`config.mk`:
```
export PLATFORM = asap7
export DESIGN_NAME = alu_fu_pipe_flat
export DESIGN_NICKNAME = d
export VERILOG_FILES = /design/src/rtl/alu_fu_pipe_pkg.sv /design/src/rtl/alu_fu_pipe_if.sv /design/src/rtl/alu_fu_pipe_core.sv /design/src/rtl/alu_fu_pipe.sv /design/src/flat_wrapper.sv
export SDC_FILE = /design/constraint.sdc
export NUM_CORES = 1
export LEC_CHECK = 0
export BUFFER_PORTS_ARGS = -buffer_cell BUFx4_ASAP7_75t_R
export CAP_MARGIN = 20
export CORE_MARGIN = 0.5
export CORE_UTILIZATION = 45
export CORNER = WC
export CTS_CLUSTER_DIAMETER = 50
export DETAILED_ROUTE_END_ITERATION = 8
export GPL_TIMING_DRIVEN = 0
export PLACE_DENSITY = 0.66
export SYNTH_ARGS = -nofsm -noshare
export SYNTH_HDL_FRONTEND = slang
export SYNTH_HIERARCHICAL = 1
export SYNTH_MINIMUM_KEEP_SIZE = 0
export SYNTH_SLANG_ARGS = --single-unit
```
`constraint.sdc`:
```
# times in ps, capacitances in fF
create_clock -name clk -period 1160 [get_ports clk]
set_clock_uncertainty 5 [all_clocks]
set_input_delay 58 -clock clk [delete_from_list [all_inputs] [get_ports clk]]
set_output_delay 58 -clock clk [all_outputs]
set_load 2 [all_outputs]
```
`src/rtl/alu_fu_pipe_pkg.sv`:
```
//==== alu_pkg | optype encodings and helpers shared by the ALU functional unit | rev 1.0
//==== used by alu_fu_pipe_if, alu_fu_core and alu_fu_pipe
`default_nettype none

package alu_pkg;

  localparam int OP_W = 4;

  localparam logic [OP_W-1:0] OP_ADD  = 4'd1;
  localparam logic [OP_W-1:0] OP_ADDI = 4'd2;
  localparam logic [OP_W-1:0] OP_LUI  = 4'd3;
  localparam logic [OP_W-1:0] OP_ORI  = 4'd4;
  localparam logic [OP_W-1:0] OP_XOR  = 4'd5;
  localparam logic [OP_W-1:0] OP_SRAI = 4'd6;
  localparam logic [OP_W-1:0] OP_LB   = 4'd7;
  localparam logic [OP_W-1:0] OP_LW   = 4'd8;
  localparam logic [OP_W-1:0] OP_SB   = 4'd9;
  localparam logic [OP_W-1:0] OP_SW   = 4'd10;

  function automatic logic is_mem_op(input logic [OP_W-1:0] op);
    return (op == OP_LB) || (op == OP_LW) || (op == OP_SB) || (op == OP_SW);
  endfunction

endpackage

`default_nettype wire

```
`src/rtl/alu_fu_pipe_if.sv`:
```
//==== alu_fu_pipe_if | issue-side and writeback-side handshake bundle for one ALU slot | rev 1.0
//==== master = issue/writeback environment, slave = the functional unit
`default_nettype none

interface alu_fu_pipe_if
  import alu_pkg::*;
#(
  parameter int XLEN    = 32,
  parameter int TAG_W   = 6,
  parameter int ROB_W   = 6,
  parameter int NUM_ALU = 3
);

  logic               flush;
  logic               issue_valid;
  logic [NUM_ALU-1:0] issue_sel;
  logic               issue_ready;
  logic [OP_W-1:0]    optype;
  logic [XLEN-1:0]    src1;
  logic [XLEN-1:0]    src2;
  logic [XLEN-1:0]    imm;
  logic [TAG_W-1:0]   dest_tag;
  logic [ROB_W-1:0]   rob_idx;

  logic               out_valid;
  logic               out_ready;
  logic [XLEN-1:0]    out_result;
  logic [XLEN-1:0]    out_st_data;
  logic [OP_W-1:0]    out_optype;
  logic [TAG_W-1:0]   out_tag;
  logic [ROB_W-1:0]   out_rob_idx;
  logic               out_illegal;

  modport master (
    output flush, issue_valid, issue_sel, optype, src1, src2, imm, dest_tag, rob_idx, out_ready,
    input  issue_ready, out_valid, out_result, out_st_data, out_optype, out_tag, out_rob_idx,
           out_illegal
  );

  modport slave (
    input  flush, issue_valid, issue_sel, optype, src1, src2, imm, dest_tag, rob_idx, out_ready,
    output issue_ready, out_valid, out_result, out_st_data, out_optype, out_tag, out_rob_idx,
           out_illegal
  );

endinterface

`default_nettype wire

```
`src/rtl/alu_fu_pipe_core.sv`:
```
//==== alu_fu_core | combinational ALU datapath: result or memory address, plus illegal flag | rev 1.0
//==== no state; sits at the entry of the alu_fu_pipe slot array
`default_nettype none

module alu_fu_core
  import alu_pkg::*;
#(
  parameter int XLEN = 32
) (
  input  logic [OP_W-1:0] optype,
  input  logic [XLEN-1:0] src1,
  input  logic [XLEN-1:0] src2,
  input  logic [XLEN-1:0] imm,
  output logic [XLEN-1:0] result,
  output logic            illegal
);

  always_comb begin
    result  = '0;
    illegal = 1'b0;
    case (optype)
      OP_ADD:  result = src1 + src2;
      OP_ADDI: result = src1 + imm;
      OP_LUI:  result = imm;
      OP_ORI:  result = src1 | imm;
      OP_XOR:  result = src1 ^ src2;
      OP_SRAI: result = $unsigned($signed(src1) >>> imm[4:0]);
      default: begin
        // loads and stores share the base+offset adder; anything else is illegal with a zero result
        if (is_mem_op(optype)) result = src1 + imm;
        else                   illegal = 1'b1;
      end
    endcase
  end

endmodule

`default_nettype wire

```
`src/rtl/alu_fu_pipe.sv`:
```
//==== alu_fu_pipe | pipelined ALU FU: STAGES-deep slot array, valid/ready, flush | rev 1.0
//==== optional: define ALU_FU_PERF_EN for perf_issued/perf_stall/perf_flushed counters
`default_nettype none

module alu_fu_pipe
  import alu_pkg::*;
#(
  parameter int XLEN    = 32,
  parameter int TAG_W   = 6,
  parameter int ROB_W   = 6,
  parameter int NUM_ALU = 3,
  parameter int ALU_ID  = 0,
  parameter int STAGES  = 2
) (
  input  logic        clk,
  input  logic        rstn,
  alu_fu_pipe_if.slave bus
`ifdef ALU_FU_PERF_EN
  ,
  output logic [31:0] perf_issued,
  output logic [31:0] perf_stall,
  output logic [31:0] perf_flushed
`endif
);

  localparam int LAST = STAGES - 1;

  logic [STAGES-1:0] vld;
  logic [STAGES-1:0] free;
  logic [XLEN-1:0]   res_a [STAGES];
  logic [XLEN-1:0]   st_a  [STAGES];
  logic [OP_W-1:0]   op_a  [STAGES];
  logic [TAG_W-1:0]  tag_a [STAGES];
  logic [ROB_W-1:0]  rob_a [STAGES];
  logic [STAGES-1:0] ill_a;

  logic [XLEN-1:0]   core_res;
  logic              core_ill;
  logic              accept;

  alu_fu_core #(.XLEN(XLEN)) u_core (
    .optype  (bus.optype),
    .src1    (bus.src1),
    .src2    (bus.src2),
    .imm     (bus.imm),
    .result  (core_res),
    .illegal (core_ill)
  );

  // A slot can take new data when it is empty or its content moves on this edge
  always_comb begin
    logic f;
    free    = '0;
    f       = ~vld[LAST] | bus.out_ready;
    free[LAST] = f;
    for (int i = LAST - 1; i >= 0; i--) begin
      f       = ~vld[i] | f;
      free[i] = f;
    end
  end

  assign bus.issue_ready = rstn & ~bus.flush & free[0];
  assign accept          = bus.issue_valid & bus.issue_sel[ALU_ID] & bus.issue_ready;

  for (genvar i = 0; i < STAGES; i++) begin : g_slot
    logic             v_d,   v_q;
    logic [XLEN-1:0]  res_d, res_q;
    logic [XLEN-1:0]  st_d,  st_q;
    logic [OP_W-1:0]  op_d,  op_q;
    logic [TAG_W-1:0] tag_d, tag_q;
    logic [ROB_W-1:0] rob_d, rob_q;
    logic             ill_d, ill_q;

    if (i == 0) begin : g_head
      assign v_d   = accept;
      assign res_d = core_res;
      assign st_d  = bus.src2;
      assign op_d  = bus.optype;
      assign tag_d = bus.dest_tag;
      assign rob_d = bus.rob_idx;
      assign ill_d = core_ill;
    end else begin : g_body
      assign v_d   = vld[i-1];
      assign res_d = res_a[i-1];
      assign st_d  = st_a[i-1];
      assign op_d  = op_a[i-1];
      assign tag_d = tag_a[i-1];
      assign rob_d = rob_a[i-1];
      assign ill_d = ill_a[i-1];
    end

    always_ff @(posedge clk) begin
      if (!rstn) begin
        v_q   <= 1'b0;
        res_q <= '0;
        st_q  <= '0;
        op_q  <= '0;
        tag_q <= '0;
        rob_q <= '0;
        ill_q <= 1'b0;
      end else begin
        if (bus.flush)   v_q <= 1'b0;
        else if (free[i]) v_q <= v_d;
        if (free[i]) begin
          res_q <= res_d;
          st_q  <= st_d;
          op_q  <= op_d;
          tag_q <= tag_d;
          rob_q <= rob_d;
          ill_q <= ill_d;
        end
      end
    end

    assign vld[i]   = v_q;
    assign res_a[i] = res_q;
    assign st_a[i]  = st_q;
    assign op_a[i]  = op_q;
    assign tag_a[i] = tag_q;
    assign rob_a[i] = rob_q;
    assign ill_a[i] = ill_q;
  end

  assign bus.out_valid   = vld[LAST];
  assign bus.out_result  = res_a[LAST];
  assign bus.out_st_data = st_a[LAST];
  assign bus.out_optype  = op_a[LAST];
  assign bus.out_tag     = tag_a[LAST];
  assign bus.out_rob_idx = rob_a[LAST];
  assign bus.out_illegal = ill_a[LAST];

`ifdef ALU_FU_PERF_EN
  always_ff @(posedge clk) begin
    if (!rstn) begin
      perf_issued  <= '0;
      perf_stall   <= '0;
      perf_flushed <= '0;
    end else begin
      if (accept)                           perf_issued  <= perf_issued + 32'd1;
      if (bus.out_valid && !bus.out_ready)  perf_stall   <= perf_stall + 32'd1;
      if (bus.flush)                        perf_flushed <= perf_flushed + 32'($countones(vld));
    end
  end
`endif

endmodule

`default_nettype wire

```
`src/flat_wrapper.sv`:
```
// flat-port wrapper written by rule: the top's interface ports become plain ports
module alu_fu_pipe_flat import alu_pkg::*;
#(
  parameter int XLEN    = 32,
  parameter int TAG_W   = 6,
  parameter int ROB_W   = 6,
  parameter int NUM_ALU = 3,
  parameter int ALU_ID  = 0,
  parameter int STAGES  = 2
)
  (clk, rstn, bus_flush, bus_issue_valid, bus_issue_sel, bus_optype, bus_src1, bus_src2, bus_imm, bus_dest_tag, bus_rob_idx, bus_out_ready, bus_issue_ready, bus_out_valid, bus_out_result, bus_out_st_data, bus_out_optype, bus_out_tag, bus_out_rob_idx, bus_out_illegal);
  alu_fu_pipe_if #(.XLEN(XLEN), .TAG_W(TAG_W), .ROB_W(ROB_W), .NUM_ALU(NUM_ALU)) bus_i ();
  input  logic clk;
  input  logic rstn;
  input wire logic [$bits(bus_i.flush)-1:0] bus_flush;
  input wire logic [$bits(bus_i.issue_valid)-1:0] bus_issue_valid;
  input wire logic [$bits(bus_i.issue_sel)-1:0] bus_issue_sel;
  input wire logic [$bits(bus_i.optype)-1:0] bus_optype;
  input wire logic [$bits(bus_i.src1)-1:0] bus_src1;
  input wire logic [$bits(bus_i.src2)-1:0] bus_src2;
  input wire logic [$bits(bus_i.imm)-1:0] bus_imm;
  input wire logic [$bits(bus_i.dest_tag)-1:0] bus_dest_tag;
  input wire logic [$bits(bus_i.rob_idx)-1:0] bus_rob_idx;
  input wire logic [$bits(bus_i.out_ready)-1:0] bus_out_ready;
  output wire logic [$bits(bus_i.issue_ready)-1:0] bus_issue_ready;
  output wire logic [$bits(bus_i.out_valid)-1:0] bus_out_valid;
  output wire logic [$bits(bus_i.out_result)-1:0] bus_out_result;
  output wire logic [$bits(bus_i.out_st_data)-1:0] bus_out_st_data;
  output wire logic [$bits(bus_i.out_optype)-1:0] bus_out_optype;
  output wire logic [$bits(bus_i.out_tag)-1:0] bus_out_tag;
  output wire logic [$bits(bus_i.out_rob_idx)-1:0] bus_out_rob_idx;
  output wire logic [$bits(bus_i.out_illegal)-1:0] bus_out_illegal;
  assign bus_i.flush = bus_flush;
  assign bus_i.issue_valid = bus_issue_valid;
  assign bus_i.issue_sel = bus_issue_sel;
  assign bus_i.optype = bus_optype;
  assign bus_i.src1 = bus_src1;
  assign bus_i.src2 = bus_src2;
  assign bus_i.imm = bus_imm;
  assign bus_i.dest_tag = bus_dest_tag;
  assign bus_i.rob_idx = bus_rob_idx;
  assign bus_i.out_ready = bus_out_ready;
  assign bus_issue_ready = bus_i.issue_ready;
  assign bus_out_valid = bus_i.out_valid;
  assign bus_out_result = bus_i.out_result;
  assign bus_out_st_data = bus_i.out_st_data;
  assign bus_out_optype = bus_i.out_optype;
  assign bus_out_tag = bus_i.out_tag;
  assign bus_out_rob_idx = bus_i.out_rob_idx;
  assign bus_out_illegal = bus_i.out_illegal;
  alu_fu_pipe #(.XLEN(XLEN), .TAG_W(TAG_W), .ROB_W(ROB_W), .NUM_ALU(NUM_ALU), .ALU_ID(ALU_ID), .STAGES(STAGES)) u_core (.clk(clk), .rstn(rstn), .bus(bus_i));
endmodule
```
# --- Word level (Yosys, flattened, before mapping) ---
# Index checks and enable logic that the tools add are counted.
word_totals:
  register_bits: 164
  input_bits: 120
classes:
  n_addsub: 2
  eq_ne: 10
  shifts: 1
  n_mux: 4
  bitwise_logic: 12
  reduce_logical: 5
ops:
  columns: ["cell", "count"]
  rows:
  - ["case mux 32 bit (6 select lines)", 1]
  - ["adder 32 bit", 2]
  - ["two-way mux 32 bit", 1]
  - ["OR 32 bit", 1]
  - [">>> shifter 32 x 5 -> 32 bit", 1]
  - ["bitwise XOR 32 bit", 1]
  - ["== test 4 x 3 -> 1 bit (second input constant)", 4]
  - ["== test 4 bit (second input constant)", 3]
  - ["== test 4 x 2 -> 1 bit (second input constant)", 2]
  - ["OR reduction 6 bit", 1]
  - ["bitwise AND 1 bit", 4]
  - ["== test 4 x 1 -> 1 bit (second input constant)", 1]
  - ["NOT 1 bit", 4]
  - ["logical OR 1 bit", 3]
  - ["two-way mux 1 bit", 2]
  - ["OR 1 bit", 2]
  - ["OR reduction 2 bit", 1]

# --- Logic depth before layout (Yosys ltp) ---
# Gate-level depths: netlist of run 1.
logic_depth:
  depth_word: 6
  ltp_mapped: 15
  mapped_depth_nobuf: 12

# --- Modules after synthesis ---
# The synthesis of run 1 kept the hierarchy.
modules_own_cells:
  columns: ["module", "instances", "cells_each", "area_each_um2", "seq_area_each_um2"]
  rows:
  - ["alu_fu_core", 1, 1108, 118.156, 0.000]
  - ["alu_fu_pipe", 1, 796, 104.961, 47.822]

# --- Worst setup path after synthesis of run 1 ---
# Ideal clock, no wire load.
synth_path:
  kind: "input to register"
  startpoint: "input port bus_imm[0]"
  endpoint: "register u_core.g_slot[0].res_q[16]"
  setup_time_ps: 28.2
  arrival_ps: 635.1
  required_ps: 1126.8
  path_slack_ps: 491.7
  path_stages: 15
  path_buffers: 3
  cell_sequence: "BUFx3 BUFx2 BUFx2 AND2x2 FAx1 INVx1 MAJx2 AOI21x1 OA211x2 NOR3x1 AO21x1 AO21x1 XOR2x2 AO221x1 OA21x2"
synth_between:
  elab_chain_len: 3
synth_lines:
  columns: ["item", "line", "rtl"]
  rows:
  - ["start, declared", "flat_wrapper.sv:21", "input wire logic [$bits(bus_i.imm)-1:0] bus_imm;"]
  - ["adder 32 bit", "alu_fu_pipe_core.sv:23, alu_fu_pipe_core.sv:30", null]
  - ["two-way mux 32 bit", "alu_fu_pipe_core.sv:30", "if (is_mem_op(optype)) result = src1 + imm;"]
  - ["case mux 32 bit (6 select lines) *", "alu_fu_pipe_core.sv:21", "case (optype)"]
  - ["named net u_core.core_res[16]", "alu_fu_pipe.sv:37", "logic [XLEN-1:0] core_res;"]
  - ["end signal, assigned", "alu_fu_pipe.sv:105", "res_q <= res_d;"]
  - ["end, declared", "alu_fu_pipe.sv:67", "logic [XLEN-1:0] res_d, res_q;"]
# Mark *: on every way through the listed nets, which the timed path passes. The rest lies on a longest branch.
# A chain may end at the register's enable or synchronous reset.

# --- Final worst setup path of run 1 ---
layout_path:
  startpoint: "input port bus_imm[0]"
  endpoint: "register u_core.g_slot[0].res_q[28]"
# The elaborated chain is that of the path after synthesis.

==> flow_summary.yaml, run 1 <==
clocking:
  cts_tree: "done"
  cts_buffers: 17
  path_clk_slew_ps: 20
  h-tree-depth: 4
  cts.sinks: 164
  cts_resized: 0
  cts_root_buffer: "BUFx8"
  cts_buffer_depth: 2
  clock_latency_ps: 113
timing:
  drv_slew: 0
  fmax_mhz: 1560
  slew-limit-headroom: 0.449
  report.final.hold_viol_count: 0
  hold_slack_ps: 8.44
  min_period_ps: 643
  rsz0062_at_grt: "no"
  tightest_slew_ps: 176
  timing.final.crit_share: 0.554
  setup_tns_ps: 0
  setup_viol: 0
worst_hold_path:
  worstHoldEndpoint: "u_core/g_slot[0].st_q[19]"
  worstHoldStart: "bus_src2[19]"
  hp-class: "in2reg"
  hold_depth: 2
routing:
  totalWireLength_mm: 6.19
  first_pass_iters: 4
  via_per_inst: 7.81
  drtAntennaViolNets: 0
  initialDrtViolationCount: 470
  post_drt_wl_per_cell_um: 2.67
  via_count: 18100
  route.detailed.drc: 0
critical_path:
  ff2ff_path_depth: 5
  arrival_ps: 733
  rr_endpoint: "u_core/g_slot[0].st_q[2]"
  crit_required_ps: 1250
  r2r_start: "u_core/bus.out_valid"
  r2r_slack_ps: 820
  path_max_fanout: 10
  worst_setup_path_end_kind: "flip-flop"
  start_kind: "input port"
  criticalPathCategory: "in2reg"
pwr:
  irDropWorstVdd_mv: 1.12
  pwr-share-comb: 0.355
  p_leak_uw: 3.54
  swShare: 0.286
  p_int_uw: 342
  switchingPower_uw: 138
  power_frac_clock: 0.342
  seq_power_share: 0.303
  power_density_nw_per_um2: 1880
floorplanning:
  initial_core_util: 0.454
  fp.dieH_um: 23.3
  io-pin-count: 203
  rows: 82
  coreArea_um2: 491
  dieArea_um2: 541
  die_w_um: 23.3
yosys:
  ys_warn_count: 34
  synth_compound_area_frac: 0.333
  syn_avg_cell_area_um2: 0.117
  synth-seq-cells: 164
  ys_seq_area_frac: 0.214
  yosys.area_share.adder: 0.0412
  yosysTopAreaCell: "DFFHQNx1"
  ys.flop_type: "DFFHQNx1"
  synthCells: 1904
  synth.distinct_cells: 42
  synth_fp_nets: 2026
  synth_top_area_frac: 0.214
  synth.area.top_cells: "DFFHQNx1, OA21x2, OA211x2"
  synthSimpleGateAreaFrac: 0.162
  synth_comb_area_leader: "compound AO/OA/AOI/OAI gates"
  async_flop_share: 0
  synthXorXnorAreaFrac: 0.0975
  synthesis.area_um2: 223
outcome:
  status: "completed"
grt:
  grt_max_degree: 17
  grt.total_usage: 0.136
  grt_pass1_wl_mm: 8.98
  grt-ovfl-total: 0
  first_global_vias: 16200
layout:
  nets: 2267
  stdcell_area_um2: 257
  instances_no_fill: 2321
  final_common_cell: "INVx1"
  fill_cells: 2741
  seq_area_um2: 47.8
  mostFrequentLayoutCells: "INVx1, OA21x2, BUFx4"
  diodes: 0
  multi_input_area_um2: 141
  drive_above_1_share: 0.567
  area_delta_synth_final_pct: 15.3
flow_run:
  cap_violations: 0
placed_design:
  place_area_um2: 246
  port-buffer-count: 175
  dp_hpwl_mm: 5.13
  place_congestion: 0.612
  dp.cells: 2243
==> final cells by class <==
type | count | area share
buffer | 225 | 0.0902
inverter | 243 | 0.0413
clock inverter | 8 | 0.00352
multi-input combinational | 1272 | 0.550
timing repair buffer | 222 | 0.0828
clock buffer | 23 | 0.0274
tap | 164 | 0.0186
sequential | 164 | 0.186
==> routing by layer <==
| metal | global-route usage | up-vias | wire [um] |
|---|---|---|---|
| M7 | 0 | - | 0 |
| M6 | 0 | 0 | 0 |
| M5 | 0.0278 | 0 | 162 |
| M4 | 0.0220 | 171 | 505 |
| M3 | 0.283 | 1135 | 3030 |
| M2 | 0.324 | 9931 | 2490 |
| M1 | - | 6884 | - |
==> worst max-delay path: stages <==
cell and delay (ps):
BUFx3 29, BUFx2 61, BUFx2 66, AND2x2 44
FAx1 32, INVx1 24, MAJx2 40, AOI21x1 24
OA211x2 67, OR4x1 76, AND2x2 44, OA21x2 40
XNOR2x1 30, AO221x1 54, OA21x2 39
==> cell usage after synthesis, drive strengths merged (33+ instances only) <==
| cell type | count |
|---|---|
| INV | 243 |
| OA211 | 146 |
| AO221 | 41 |
| XNOR2 | 52 |
| MAJ | 67 |
| AO21 | 144 |
| XOR2 | 83 |
| DFFHQN | 164 |
| OA21 | 215 |
| BUF | 225 |
| OR3 | 33 |
| AND2 | 129 |
| NAND2 | 146 |
==> cell families (layout without fill, tap and decap cells) <==
logic type / after synthesis / count (layout)
DFF: 164 / 164
and+or+nand+nor: 408 / 408
AOI/OAI and AO/OA: 660 / 660
xor gates and xnor gates: 135 / 135
buffers and inverters: 468 / 721
adders and majority gates: 69 / 69
==> state kept, by name (all words and copies together), names as in the netlist <==
register	cells
u_core/bus.out_rob_idx	6
u_core/bus.out_tag	6
u_core/g_slot.res_q	32
u_core/bus.out_optype	4
u_core/bus.out_result	32
u_core/g_slot.st_q	32
u_core/g_slot.tag_q	6
u_core/g_slot.ill_q	1
u_core/bus.out_st_data	32
u_core/bus.out_valid	1
u_core/g_slot.rob_q	6
u_core/g_slot.v_q	1
u_core/bus.out_illegal	1
u_core/g_slot.op_q	4
==> timing repair <==
action | in CTS | in global routing
setup buffers | 0 | 0
setup endpoints to repair | 0 | 0
hold buffers | 46 | 1
endpoints found under the hold margin | 46 | 1
==> through the flow <==
stage | total power [uW] | util | worst slack [ps]
2_1_floorplan | 282 | - | 492
3_3_place_gp | 317 | 0.500 | 420
3_5_place_dp | 318 | 0.500 | 417
4_1_cts | 483 | 0.523 | 525
5_1_grt | 496 | 0.523 | 513
6_report | 484 | 0.523 | 517
==> power groups by stage <==
stage | registers, uW | clock network (uW) | logic [uW]
finish | 147 | 166 | 172
global route | 147 | 172 | 177
CTS | 147 | 167 | 170
detailed placement | 150 | 0 | 167
global placement | 150 | 0 | 167
floorplan | 150 | 0 | 132
==> worst max path at each step <==
stage          slack (ps)        from  cells past startpoint                          to
6_report              517  bus_imm[0]                     15  u_core/g_slot[0].res_q[28]
5_1_grt               513  bus_imm[0]                     15  u_core/g_slot[0].res_q[28]
4_1_cts               525  bus_imm[0]                     15  u_core/g_slot[0].res_q[28]
3_5_place_dp          417  bus_imm[0]                     15  u_core/g_slot[0].res_q[28]
3_3_place_gp          420  bus_imm[0]                     15  u_core/g_slot[0].res_q[28]
2_1_floorplan         492  bus_imm[0]                     15  u_core/g_slot[0].res_q[16]
No activity file was read; power rests on OpenSTA's default activity.
==> run 2, diff against run 1 <==
Settings changed: PLACE_DENSITY 0.66 to 0.68.
Clock period 1160 ps to 560 ps, I/O delays scaled along.
==> run 2 against run 1 <==
Compared with the run above:
- clock-buffer cell count unchanged
- worst hold slack got worse by 0.65 ps
- wire length is essentially flat
- final area increased by 1.8%
- sequential power grew 110%
- non-clock buffer count increased by 50
- combinational power up 110%
- flip-flop and latch count stayed put
- register-to-register slack worse by 600 ps
- setup slack worse by 480 ps
- total power is 110% higher
- critical endpoint unchanged
==> flow_summary.yaml, run 2 (synthesis gave the netlist of run 1 again) <==
timing:
  min_period_ps: 519
  fmax_mhz: 1930
  report.final.hold_viol_count: 0
  drv_slew: 0
  setup_viol: 0
  timing.final.crit_share: 0.926
  setup_tns_ps: 0
  tightest_slew_ps: 180
  slew-limit-headroom: 0.436
  rsz0062_at_grt: "no"
  hold_slack_ps: 7.79
routing:
  route.m4.wl_um: 556
  route.detailed.drc: 0
  via_count: 18200
  routed.top_layer: "M5"
  wl_m3_mm: 3.05
  post_drt_wl_per_cell_um: 2.61
  m2Wirelength_mm: 2.44
  via_per_inst: 7.68
  first_pass_iters: 4
  drtAntennaViolNets: 0
  initialDrtViolationCount: 394
  totalWireLength_mm: 6.19
placed_design:
  place_congestion: 0.614
  dp_hpwl_mm: 5.11
  port-buffer-count: 175
layout:
  mostFrequentLayoutCells: "INVx1, OA21x2, BUFx2"
  fill_cells: 2723
  area_delta_synth_final_pct: 17.3
  drive_above_1_share: 0.577
  nets: 2317
  final_common_cell: "INVx1"
  diodes: 0
grt:
  first_global_vias: 16600
  grt.total_usage: 0.137
  grt-ovfl-total: 0
  grt_pass1_wl_mm: 9.14
  grt_max_degree: 17
flow_run:
  cap_violations: 0
floorplanning:
  coreArea_um2: 491
  io-pin-count: 203
  fp.dieH_um: 23.3
  dieArea_um2: 541
  rows: 82
  initial_core_util: 0.454
  die_w_um: 23.3
pwr:
  p_int_uw: 707
  power_frac_clock: 0.337
  irDropWorstVdd_mv: 2.40
  swShare: 0.287
  power_density_nw_per_um2: 3810
  p_leak_uw: 3.60
  switchingPower_uw: 287
  seq_power_share: 0.304
  pwr-share-comb: 0.359
clocking:
  cts_root_buffer: "BUFx8"
  clock_latency_ps: 114
  path_clk_slew_ps: 19
  cts.sinks: 164
  cts_tree: "done"
  h-tree-depth: 4
  cts_setup_buffers: 0
  cts_resized: 0
  cts_buffer_depth: 2
  cts_buffers: 17
critical_path:
  path_max_fanout: 5
  worst_setup_path_end_kind: "flip-flop"
  criticalPathCategory: "in2reg"
  arrival_ps: 597
  start_kind: "input port"
  crit_required_ps: 639
outcome:
  status: "completed"
worst_hold_path:
  hp-class: "in2reg"
## run 2: through the flow
| stage | area (um^2) | utilization | std cells | power [uW] | setup WS (ps) |
|---|---|---|---|---|---|
| finish | 262 | 0.533 | 2372 | 998 | 41.5 |
| detailed placement | 246 | 0.501 | 2243 | 656 | -59.5 |
| global placement | 246 | 0.501 | 2243 | 654 | -57.1 |
| floorplan | 224 | - | 1904 | 582 | -6.96 |
| global route | 262 | 0.533 | 2372 | 1020 | 30.2 |
| CTS | 262 | 0.532 | 2371 | 997 | 46.5 |
## run 2: repair_timing
action,CTS,global route
endpoints found under the setup margin,0,0
hold endpoints to repair,50,1
hold buffers,96,1
## run 2: power groups by stage
| stage | clock, uW | sequential, uW | combinational (uW) |
|---|---|---|---|
| 6_report | 337 | 303 | 358 |
| 3_5_place_dp | 0 | 311 | 345 |
| 2_1_floorplan | 0 | 310 | 273 |
| 3_3_place_gp | 0 | 311 | 343 |
| 5_1_grt | 349 | 304 | 370 |
| 4_1_cts | 340 | 303 | 355 |
## run 2: cell type report
class	instances	area, um^2	area share
tap	164	4.78	0.0183
timing repair buffer	272	24.9	0.0953
sequential	164	47.8	0.183
clock inverter	9	1.33	0.00507
clock buffer	23	6.91	0.0264
inverter	243	10.6	0.0406
buffer	225	23.8	0.0908
multi-input combinational	1272	142	0.541
## run 2: metal layers
| metal | vias up | track usage |
|---|---|---|
| M5 | 0 | 0.0258 |
| M3 | 1161 | 0.288 |
| M2 | 9909 | 0.324 |
| M1 | 6984 | - |
| M4 | 162 | 0.0242 |
| M6 | 0 | 0 |
| M7 | - | 0 |
## run 2: worst paths after layout
check                               end  slack [ps]                     start  depth (start not counted)
max reg2reg    u_core/g_slot[0].st_q[9]         221      u_core/bus.out_valid                          5
min reg2reg    u_core/g_slot[0].st_q[2]         118  u_core/g_slot[0].st_q[2]                          3
max          u_core/g_slot[0].res_q[28]          41               bus_src2[0]                         13
min          u_core/g_slot[0].res_q[20]           8                      rstn                          4
## run 2: critical path: stages
cell	delay, ps
BUFx2	23
BUFx4	45
AND2x2	36
FAx1	50
MAJx2	58
MAJx2	44
OA211x2	56
OA31x2	53
OA21x2	42
OA21x2	39
XNOR2x1	34
AO221x1	49
OA21x2	37
==> run 3, diff against run 2 <==
Settings changed: GPL_TIMING_DRIVEN 0 to unset, SETUP_SLACK_MARGIN set to 10.0.
==> run 3 against run 2 <==
Compared with the run above:
- cell count is 4.9% lower
- setup slack improved by 26 ps
- flip-flop and latch count unchanged
- non-clock buffer count shrank 116
- clock power grew 3%
- final area shrank 5.1%
- wire length decreased by 9.2%
- worst hold slack got worse by 3.3 ps
- via count is 3.8% lower
- sequential power is essentially flat
- highest routed layer unchanged
- first-iteration DRC count increased by 28%
- global-route usage shrank 1.4 points
==> flow_summary.yaml, run 3 (synthesis gave the netlist of run 1 again) <==
placed_design:
  dp.cells: 2132
  place_congestion: 0.605
  dp_hpwl_mm: 4.41
  place_area_um2: 233
  port-buffer-count: 200
critical_path:
  critPathMaxStageDelay_ps: 98
  startpoint: "u_core/bus.out_valid"
  worst_setup_path_end_kind: "primary output"
  setup.worst_path.end: "bus_issue_ready"
  slowest_stage: "DFFHQNx1"
  path_max_fanout: 14
  crit_family: "simple AND/OR/NAND/NOR gates"
  rr_endpoint: "u_core/g_slot[0].st_q[1]"
  crit_path_cell_trace: "OR3x1, BUFx2, AND3x1, BUFx4"
  worst-path-stages: 4
  criticalPathCategory: "reg2out"
  ff2ff_path_depth: 4
  crit_required_ps: 527
  r2r_start: "u_core/bus.out_valid"
  crit_buf_inv: 2
  r2r_slack_ps: 169
  arrival_ps: 459
  start_kind: "flip-flop"
clocking:
  cts_tree: "done"
  cts_setup_buffers: 0
  h-tree-depth: 4
  cts_buffer_depth: 2
  clock_latency_ps: 115
  cts_root_buffer: "BUFx8"
  cts_buffers: 17
  path_clk_slew_ps: 20
  cts.sinks: 164
routing:
  post_drt_wl_per_cell_um: 2.49
  via_per_inst: 7.77
  via_count: 17500
  routed.top_layer: "M5"
  route.detailed.drc: 0
  m2Wirelength_mm: 2.32
  wl_m3_mm: 2.60
  totalWireLength_mm: 5.63
  drtAntennaViolNets: 0
  first_pass_iters: 4
  initialDrtViolationCount: 504
  route.m4.wl_um: 546
floorplanning:
  fp.dieH_um: 23.3
  die_w_um: 23.3
  io-pin-count: 203
  dieArea_um2: 541
  coreArea_um2: 491
  initial_core_util: 0.454
  rows: 82
pwr:
  pwr-share-comb: 0.344
  p_leak_uw: 3.12
  p_int_uw: 708
  irDropWorstVdd_mv: 2.35
  switchingPower_uw: 282
  power_frac_clock: 0.351
  power.total_uw: 993
  seq_power_share: 0.305
  swShare: 0.284
  power_density_nw_per_um2: 4000
timing:
  slew-limit-headroom: 0.281
  timing.final.crit_share: 0.879
  hold_slack_ps: 4.48
  setup_viol: 0
  min_period_ps: 492
  report.final.hold_viol_count: 0
  fmax_mhz: 2030
  drv_slew: 0
  tightest_slew_ps: 230
  setup_tns_ps: 0
  rsz0062_at_grt: "no"
outcome:
  status: "completed"
grt:
  grt_max_degree: 109
  grt.total_usage: 0.123
  grt_pass1_wl_mm: 8.38
  grt-ovfl-total: 0
  first_global_vias: 15800
layout:
  diodes: 0
  multi_input_area_um2: 142
  stdcell_area_um2: 248
  mostFrequentLayoutCells: "INVx1, OA21x2, BUFx4"
  final_common_cell: "INVx1"
  drive_above_1_share: 0.554
  area_delta_synth_final_pct: 11.3
  fill_cells: 2635
  nets: 2201
  seq_area_um2: 47.8
  instances_no_fill: 2256
worst_hold_path:
  hold_depth: 3
  hp-class: "in2reg"
flow_run:
  cap_violations: 0
-- run 3: layer usage --
layer	up-vias	GRT usage
M7	-	0
M6	0	0
M5	0	0.0290
M4	146	0.0289
M3	1092	0.237
M2	9533	0.306
M1	6753	-
-- run 3: timing repair --
item / 4_1_cts / 5_1_grt
hold buffers: 92 / 0
hold endpoints to repair: 48 / 0
gates resized for setup: 0 / 0
-- run 3: power groups by stage --
stage                     Clock [uW]  Sequential (uW)  Combinational [uW]
after floorplan                    0              310                 273
after detailed placement           0              311                 329
after global placement             0              310                 328
after global routing             360              303                 354
after CTS                        352              303                 339
final                            348              303                 342
-- run 3: area by class of cell --
class                           instances  share of cell area
Multi-Input combinational cell       1272               0.570
Sequential cell                       164               0.193
Timing Repair Buffer                  381               0.141
Inverter                              243              0.0428
Clock buffer                           24              0.0292
Tap cell                              164              0.0193
Clock inverter                          8             0.00575
-- run 3: metrics by stage --
step	utilization	setup WS, ps
floorplan	-	-6.96
global placement	0.474	-6.60
detailed placement	0.474	-6.03
CTS	0.505	63.8
global route	0.505	51.7
finish	0.505	67.7
-- run 3: worst min path at each step --
stage,start,endpoint,slack [ps]
floorplan,bus_optype[0],u_core/g_slot[0].op_q[0],40
detailed placement,bus_dest_tag[5],u_core/g_slot[0].tag_q[5],77
finish,bus_issue_valid,u_core/g_slot[0].v_q,4
CTS,bus_issue_valid,u_core/g_slot[0].v_q,0.2
global placement,bus_dest_tag[2],u_core/g_slot[0].tag_q[2],78
global route,bus_issue_valid,u_core/g_slot[0].v_q,1
-- run 3: worst reg2reg max path, stage delays in order (launching register included) --
cell and delay [ps]:
DFFHQNx1 97, OR3x1 74, BUFx5 89, OA21x2 74
OA21x2 32
